==> src/rtl/fft_frame_scheduler.sv <==
// Ping-pong frame capture and launch/wait/hold sequencer in front of a sequential FFT core.
// Optional watchdog abort of a stuck core: define FFT_TIMEOUT_EN.
module fft_frame_scheduler #(
  parameter int SAMPLES = 16,
  parameter int WIDTH   = 32,
  parameter int TIMEOUT = 64
) (
  input  logic                            clk,
  input  logic                            rst,
  input  logic                            in_valid,
  output logic                            in_ready,
  input  logic [WIDTH-1:0]                in_data,
  output logic                            fft_rst,
  output logic [SAMPLES-1:0][WIDTH-1:0]   fft_samples,
  input  logic                            fft_out_valid,
  input  logic [SAMPLES-1:0][WIDTH-1:0]   fft_outputs,
  output logic                            res_valid,
  input  logic                            res_ready,
  output logic [SAMPLES-1:0][WIDTH-1:0]   res_data,
  output logic                            busy,
  output logic [15:0]                     frame_cnt,
  output logic                            err_timeout,
  output logic [1:0]                      state_dbg
);

  localparam int IDX_W = $clog2(SAMPLES);

  typedef enum logic [1:0] {
    S_IDLE   = 2'd0,
    S_LAUNCH = 2'd1,
    S_WAIT   = 2'd2,
    S_HOLD   = 2'd3
  } state_t;

  state_t                          state, state_nxt;
  logic                            wr_bank, rd_bank;
  logic [IDX_W-1:0]                wr_idx;
  logic [1:0]                      full;
  logic [SAMPLES-1:0][WIDTH-1:0]   bank [2];

  logic wr_en, wr_last, cap, wd_expire, rd_free, res_take;

  // Handshakes: a transfer happens on a rising clk edge where valid & ready are both 1;
  // valid never depends on ready, and the payload is only meaningful while valid is 1.
  assign in_ready = !full[wr_bank];
  assign wr_en    = in_valid && in_ready;
  assign wr_last  = wr_en && (wr_idx == IDX_W'(SAMPLES - 1));
  assign cap      = (state == S_WAIT) && fft_out_valid;
  assign rd_free  = cap || wd_expire;
  assign res_take = (state == S_HOLD) && res_ready;

  assign fft_samples = bank[rd_bank];

  // ---------------- FSM ----------------
  always_ff @(posedge clk) begin
    if (rst) state <= S_IDLE;
    else     state <= state_nxt;
  end

  always_comb begin
    state_nxt = state;
    unique case (state)
      S_IDLE:   if (full[rd_bank]) state_nxt = S_LAUNCH;
      S_LAUNCH: state_nxt = S_WAIT;
      S_WAIT: begin
        if (fft_out_valid)  state_nxt = S_HOLD;
        else if (wd_expire) state_nxt = S_IDLE;
      end
      S_HOLD:   if (res_ready) state_nxt = S_IDLE;
      default:  state_nxt = S_IDLE;
    endcase
  end

  always_comb begin
    fft_rst   = rst || (state == S_LAUNCH);
    busy      = (state != S_IDLE);
    state_dbg = state;
  end

  // ---------------- capture side ----------------
  always_ff @(posedge clk) begin
    if (wr_en) bank[wr_bank][wr_idx] <= in_data;
  end

  always_ff @(posedge clk) begin
    if (rst) begin
      wr_bank <= 1'b0;
      wr_idx  <= '0;
    end else if (wr_en) begin
      if (wr_last) begin
        wr_idx  <= '0;
        wr_bank <= ~wr_bank;
      end else begin
        wr_idx <= wr_idx + IDX_W'(1);
      end
    end
  end

  // Free and fill always hit different banks: a freed bank is the read bank, which is full,
  // so the write side cannot be completing into it in the same cycle.
  always_ff @(posedge clk) begin
    if (rst) begin
      full    <= 2'b00;
      rd_bank <= 1'b0;
    end else begin
      if (rd_free) begin
        full[rd_bank] <= 1'b0;
        rd_bank       <= ~rd_bank;
      end
      if (wr_last) full[wr_bank] <= 1'b1;
    end
  end

  // ---------------- result side ----------------
  always_ff @(posedge clk) begin
    if (rst) begin
      res_valid <= 1'b0;
      res_data  <= '0;
      frame_cnt <= 16'd0;
    end else begin
      if (cap) begin
        res_valid <= 1'b1;
        res_data  <= fft_outputs;
      end else if (res_take) begin
        res_valid <= 1'b0;
      end
      if (res_take) frame_cnt <= frame_cnt + 16'd1;
    end
  end

  // ---------------- watchdog ----------------
`ifdef FFT_TIMEOUT_EN
  logic [15:0] wdog;

  // Expires on the TIMEOUT-th WAIT cycle unless the core answers in that same cycle.
  assign wd_expire = (state == S_WAIT) && !fft_out_valid && (wdog == 16'(TIMEOUT - 1));

  always_ff @(posedge clk) begin
    if (rst) begin
      wdog        <= 16'd0;
      err_timeout <= 1'b0;
    end else begin
      if (state == S_LAUNCH)    wdog <= 16'd0;
      else if (state == S_WAIT) wdog <= wdog + 16'd1;
      if (wd_expire) err_timeout <= 1'b1;
    end
  end
`else
  assign wd_expire   = 1'b0;
  assign err_timeout = 1'b0;
`endif

endmodule

==> config.mk <==
export PLATFORM = asap7
export DESIGN_NAME = fft_frame_scheduler
export DESIGN_NICKNAME = d
export VERILOG_FILES = /design/src/rtl/fft_frame_scheduler.sv
export SDC_FILE = /design/constraint.sdc
export NUM_CORES = 2
export LEC_CHECK = 0
export BUFFER_PORTS_ARGS = -buffer_cell BUFx2_ASAP7_75t_R
export CAP_MARGIN = 20
export CORE_AREA = 0.8 0.8 53.5 53.7
export CORNER = BC
export CTS_CLUSTER_SIZE = 40
export DETAILED_ROUTE_END_ITERATION = 8
export DIE_AREA = 0 0 54.3 54.5
export PLACE_DENSITY = 0.57
export SLEW_MARGIN = 5
export SYNTH_ARGS = -nofsm -noshare
export SYNTH_HDL_FRONTEND = slang
export SYNTH_SLANG_ARGS = --single-unit
==> constraint.sdc <==
# times in ps, capacitances in fF
create_clock -name clk -period 570 [get_ports clk]
set_input_delay 85.5 -clock clk [delete_from_list [all_inputs] [get_ports clk]]
set_output_delay 85.5 -clock clk [all_outputs]
set_load 2 [all_outputs]
; ---- Word level (Yosys, flattened, before mapping)
; Memory sizes are Yosys's and may differ from the RTL's. A register that Yosys moved wholly into a read port is not among the register bits.
; Cells that the tools add are included.
; W data, S select, Z words.
[classes]
addsub = 2
order_cmp = 6
n_eq_ne = 7
n_mux = 24
bitwise = 5
n_reduce_logical = 14
[ops]
columns = operator, n
row1 = $mux W512, 1
row2 = $demux W32 S4, 1
row3 = $mux W32, 1
row4 = $add A16 B1 Y16 const B, 1
row5 = $mux W2, 6
row6 = $mux W1, 11
row7 = $pmux W2 S4, 1
row8 = $logic_and A1 B1 Y1, 7
row9 = $ne A2 B2 Y1 const B, 3
row10 = $lt A4 B5 Y1 const B, 1
row11 = $add A4 B1 Y4 const B, 1
row12 = $eq A2 B2 Y1 const B, 2
row13 = $eq A4 B4 Y1 const B, 1
row14 = $ge A4 B1 Y1 const B, 1
row15 = $lt A1 B2 Y1 const B, 2
row16 = $mux W4, 1
row17 = $reduce_bool A2 Y1, 2
row18 = $reduce_and A3 Y1, 1
row19 = $and A2 B2 Y2, 1
row20 = $demux W1 S1, 2
row21 = $eq A2 B1 Y1 const B, 1
row22 = $ge A1 B1 Y1 const B, 2
row23 = $logic_not A2 Y1, 1
row24 = $not A1 Y1, 2
row25 = other kinds (5), 5
[word_totals]
register_bits = 539
ram_bits = 1024
in_bits = 549
output_inout_bits = 1047
wordCells = 82
mem_count = 1
[memory_table]
columns = name, words, word_bits, rd, rd_ports_with_merged_regs, wr, line_no
row1 = bank, 2, 512, 1, 1, 1, 39  ; logic [SAMPLES-1:0][WIDTH-1:0] bank [2];

; ---- Longest topological paths before layout
[depth]
word_depth = 10
depth_mapped = 8

; ---- Worst setup path before layout
; No wires, ideal clock.
[synth_path]
kind = register to output
start = register with a tool-made name
end = output fft_samples[451] (netlist name)
t_arrival_ps = 145.1
t_required_ps = 484.5
slack_ps = 339.4
stages_incl_launch_ff = 6
cell_sequence = DFFHQNx1 > BUFx2 > BUFx2 > BUFx2 > BUFx2 > OA21x2
[synth_lines]
columns = item, line_no
row1 = to (decl), 14  ; output logic [SAMPLES-1:0][WIDTH-1:0] fft_samples,

; ---- Worst setup path in the final report
[layout_path]
start = register wr_bank
end = memory bank[1][7] (netlist name)
[layout_via]
elab_chain_len = 6
[layout_rtl]
columns = item, line_no
row1 = from (decl), 36  ; logic wr_bank, rd_bank;
row2 = from (signal assigned), 92  ; wr_bank <= ~wr_bank;
row3 = $mux W1 (not written as such) (2 in series), 45  ; assign in_ready = !full[wr_bank];
row4 = $logic_not A1 Y1, 45
row5 = $logic_and A1 B1 Y1, 46  ; assign wr_en = in_valid && in_ready;
row6 = $mux W1, 82  ; if (wr_en) bank[wr_bank][wr_idx] <= in_data;
row7 = $mux W512 (not written as such), 82
row8 = to (decl), 39
; Several ways; a longest one is shown, not always the timed one. The select of a mux whose other input is x is not followed.

==> results.ini <==
[power_and_ir_drop]
power.internal_mw=7.396
power_frac_comb_pct=12.3
irDropWorstVdd_mv=3.273
p_clk_share_pct=41.4
p_sw_share_pct=24.05
seqPwrFrac_pct=46.3
switchingPower_mw=2.342
fin_total_pwr_mw=9.739
leakage_nw=837.3
cellPowerDensity_nw_per_um2=8385

[sta]
setup_tns_ps=0
worst_slack_ps=116.9
period_share_pct=79.48
grt_setup_unrepaired=false
min_period_ps=453.1
skew_ps=8.040
final_max_slew_viol_count=124
setup-violations-final=0
worstMarginPinSlew_ps=470.8
maxSlewHeadroom_pct=-47.11
whs_ps=33.41
max_clock_freq_mhz=2207
final_hold_viol_count=0

[route]
vias=86660
routedWlPerCell_um=4.219
drc=0
viasPerCell=8.811
ant_nets=0
wl_mm=41.49
firstDrtPassIters=5
drtIter0Drc=2316

[global_routing]
grt.total_usage_pct=15.84
first_global_vias=70760
grt-ovfl-total=0
grt_pass1_wl_mm=54.70
grt_max_degree=190

[placement]
place_area_um2=1111
place_hpwl_mm=29.20
place.gp.congestion=0.7280
port_buffers=1594
post-place-ws_ps=188.4

[finish]
drive_gt1_share_pct=48.62
final_nets=9727
fillers=13780
register_area_um2=456.1
design_area_um2=1161
multi_input_area_um2=440.9
syn2layout_area_growth_pct=11.66
diodes=0

[die]
die_x_um=54.30
die_height_um=54.50
ioPinCount=1596
initial_utilization_pct=37.52
die-area_um2=2959
row_count=195
core-area_um2=2772

[logic_synthesis]
post_synth_num_cell_types=32
synthesis.area_um2=1040
synthArstFlopShare_pct=0
ys_seq_area_share_pct=43.85
synth_seq_cells=1564
syn_area_per_cell_um2=0.1250
yosysWarnings=1
syn_inst=8322
dominantRegCellSynth=DFFHQNx1
synth_nets=8871

[outcome]
violations=max-slew violations
outcome=finished, violations left

[worst_setup_path]
required_ps=646
end_kind=flip-flop
start_kind=flip-flop
path_max_fanout=187
cp.arrival_ps=529
critPathKind=flip-flop to flip-flop

[clocking]
clkSinkCount=1564
cts_tree=done
postCtsHoldBufs=0
clock_path_buffers=3
cts_max_level=3
post_cts_resized=0
clk_pin_slew_ps=17
cts_buffers=84
clock-root-buffer=BUFx16f
cts_setup_buffers=0
insertion_delay_ps=84

[job]
maxCapViolCount=0

[worst_hold_path]
hold_path_class=input pin to flip-flop

logic make-up after synthesis:
kind of cell	synth area share (%)
xor gates and xnor gates	0.06168
and+or+nand+nor	21.11
buffers and inverters	13.81
DFF	43.85
AOI/OAI and AO/OA	21.16
other	0.004205
path summary, 6_finish.rpt:
check | from | to | slack, ps | depth (start not counted)
worst max register to register | wr_bank$_SDFFE_PP0P_ | bank[1][7]$_DFFE_PP_ | 117 | 6
worst min-delay path | fft_outputs[231] | res_data[231]$_SDFFE_PP0P_ | 33 | 3
worst min register to register | frame_cnt[8]$_SDFFE_PP0P_ | frame_cnt[9]$_SDFFE_PP0P_ | 44 | 2
worst max-delay path | wr_bank$_SDFFE_PP0P_ | bank[1][7]$_DFFE_PP_ | 117 | 6
area by class of cell:
| type | count | share of cell area, % |
|---|---|---|
| well taps | 587 | 1.474 |
| clock buffers | 130 | 3.915 |
| tie cells | 1 | 0.003766 |
| clock inverters | 26 | 0.2825 |
| multi-input cells | 4257 | 37.96 |
| flip-flops and latches | 1564 | 39.27 |
| inverters | 1568 | 5.921 |
| repair buffers | 1702 | 11.17 |
state kept, by name, summed over array words and instances (netlist names), named ones only:
signal / flops
res_valid: 1
frame_cnt: 16
wr_idx: 4
bank: 1024
full: 2
res_data: 512
state_dbg: 2
rd_bank: 1
wr_bank: 1
power groups by stage:
stage	registers (mW)	logic (mW)	clock network, mW
3_3_place_gp	4.65	1.19	0
5_1_grt	4.51	1.24	4.15
4_1_cts	4.52	1.19	4.03
6_report	4.51	1.20	4.03
2_1_floorplan	4.64	0.767	0
3_5_place_dp	4.65	1.19	0
placed cells by master, fill, tap and decap left out, drive strengths merged, types with 20 or more instances in the layout:
cell	count
OA21	1541
DFFHQN	1564
NAND2	525
BUF	1832
OR5	902
AND4	29
AND3	20
OR2	518
OR4	137
OA211	514
INV	1591
synthesized netlist by cell type (5+ instances only):
cell | number | area [um2]
OR5x1 | 902 | 105.2
BUFx3 | 141 | 12.33
NAND2x1 | 525 | 45.93
OA21x2 | 1541 | 157.3
BUFx6f | 54 | 7.873
AND2x2 | 14 | 1.225
AND4x1 | 8 | 0.8165
OA211x2 | 514 | 59.95
DFFHQNx1 | 1564 | 456.1
AND5x1 | 5 | 0.5832
INVx1 | 1564 | 68.41
BUFx2 | 731 | 53.29
OR3x1 | 15 | 1.312
BUFx12f | 5 | 1.312
AO21x1 | 7 | 0.6124
OR4x1 | 137 | 13.98
NOR2x1 | 12 | 1.050
OR2x2 | 518 | 45.31
AND3x1 | 20 | 1.750
AND4x2 | 21 | 2.449
layer usage:
| metal | up-vias | track usage, % | wire (um) | share of wire, % |
|---|---|---|---|---|
| M3 | 7471 | 26.57 | 16620 | 40 |
| M1 | 29930 | - | - | - |
| M5 | 38 | 7.066 | 3161 | 7.6 |
| M4 | 1432 | 11.02 | 7617 | 18 |
| M7 | - | 0.2288 | 70 | 0.17 |
| M6 | 12 | 0.3847 | 117 | 0.28 |
| M2 | 47770 | 34.12 | 13910 | 34 |
worst max-delay path: stages (launching register included):
cell and delay [ps]:
DFFHQNx1 69, INVx2 33, AOI21x1 16, BUFx6f 21, BUFx6f 46, OR5x1 77, OA21x2 16
per-stage QoR:
stage | std cells | utilization [%]
final | 9835 | 41.90
after global routing | 9835 | 41.90
after CTS | 9831 | 41.85
after detailed placement | 9675 | 40.09
after global placement | 9673 | 40.07
after floorplan | 8322 | -
(Power assumes the default switching activity.)
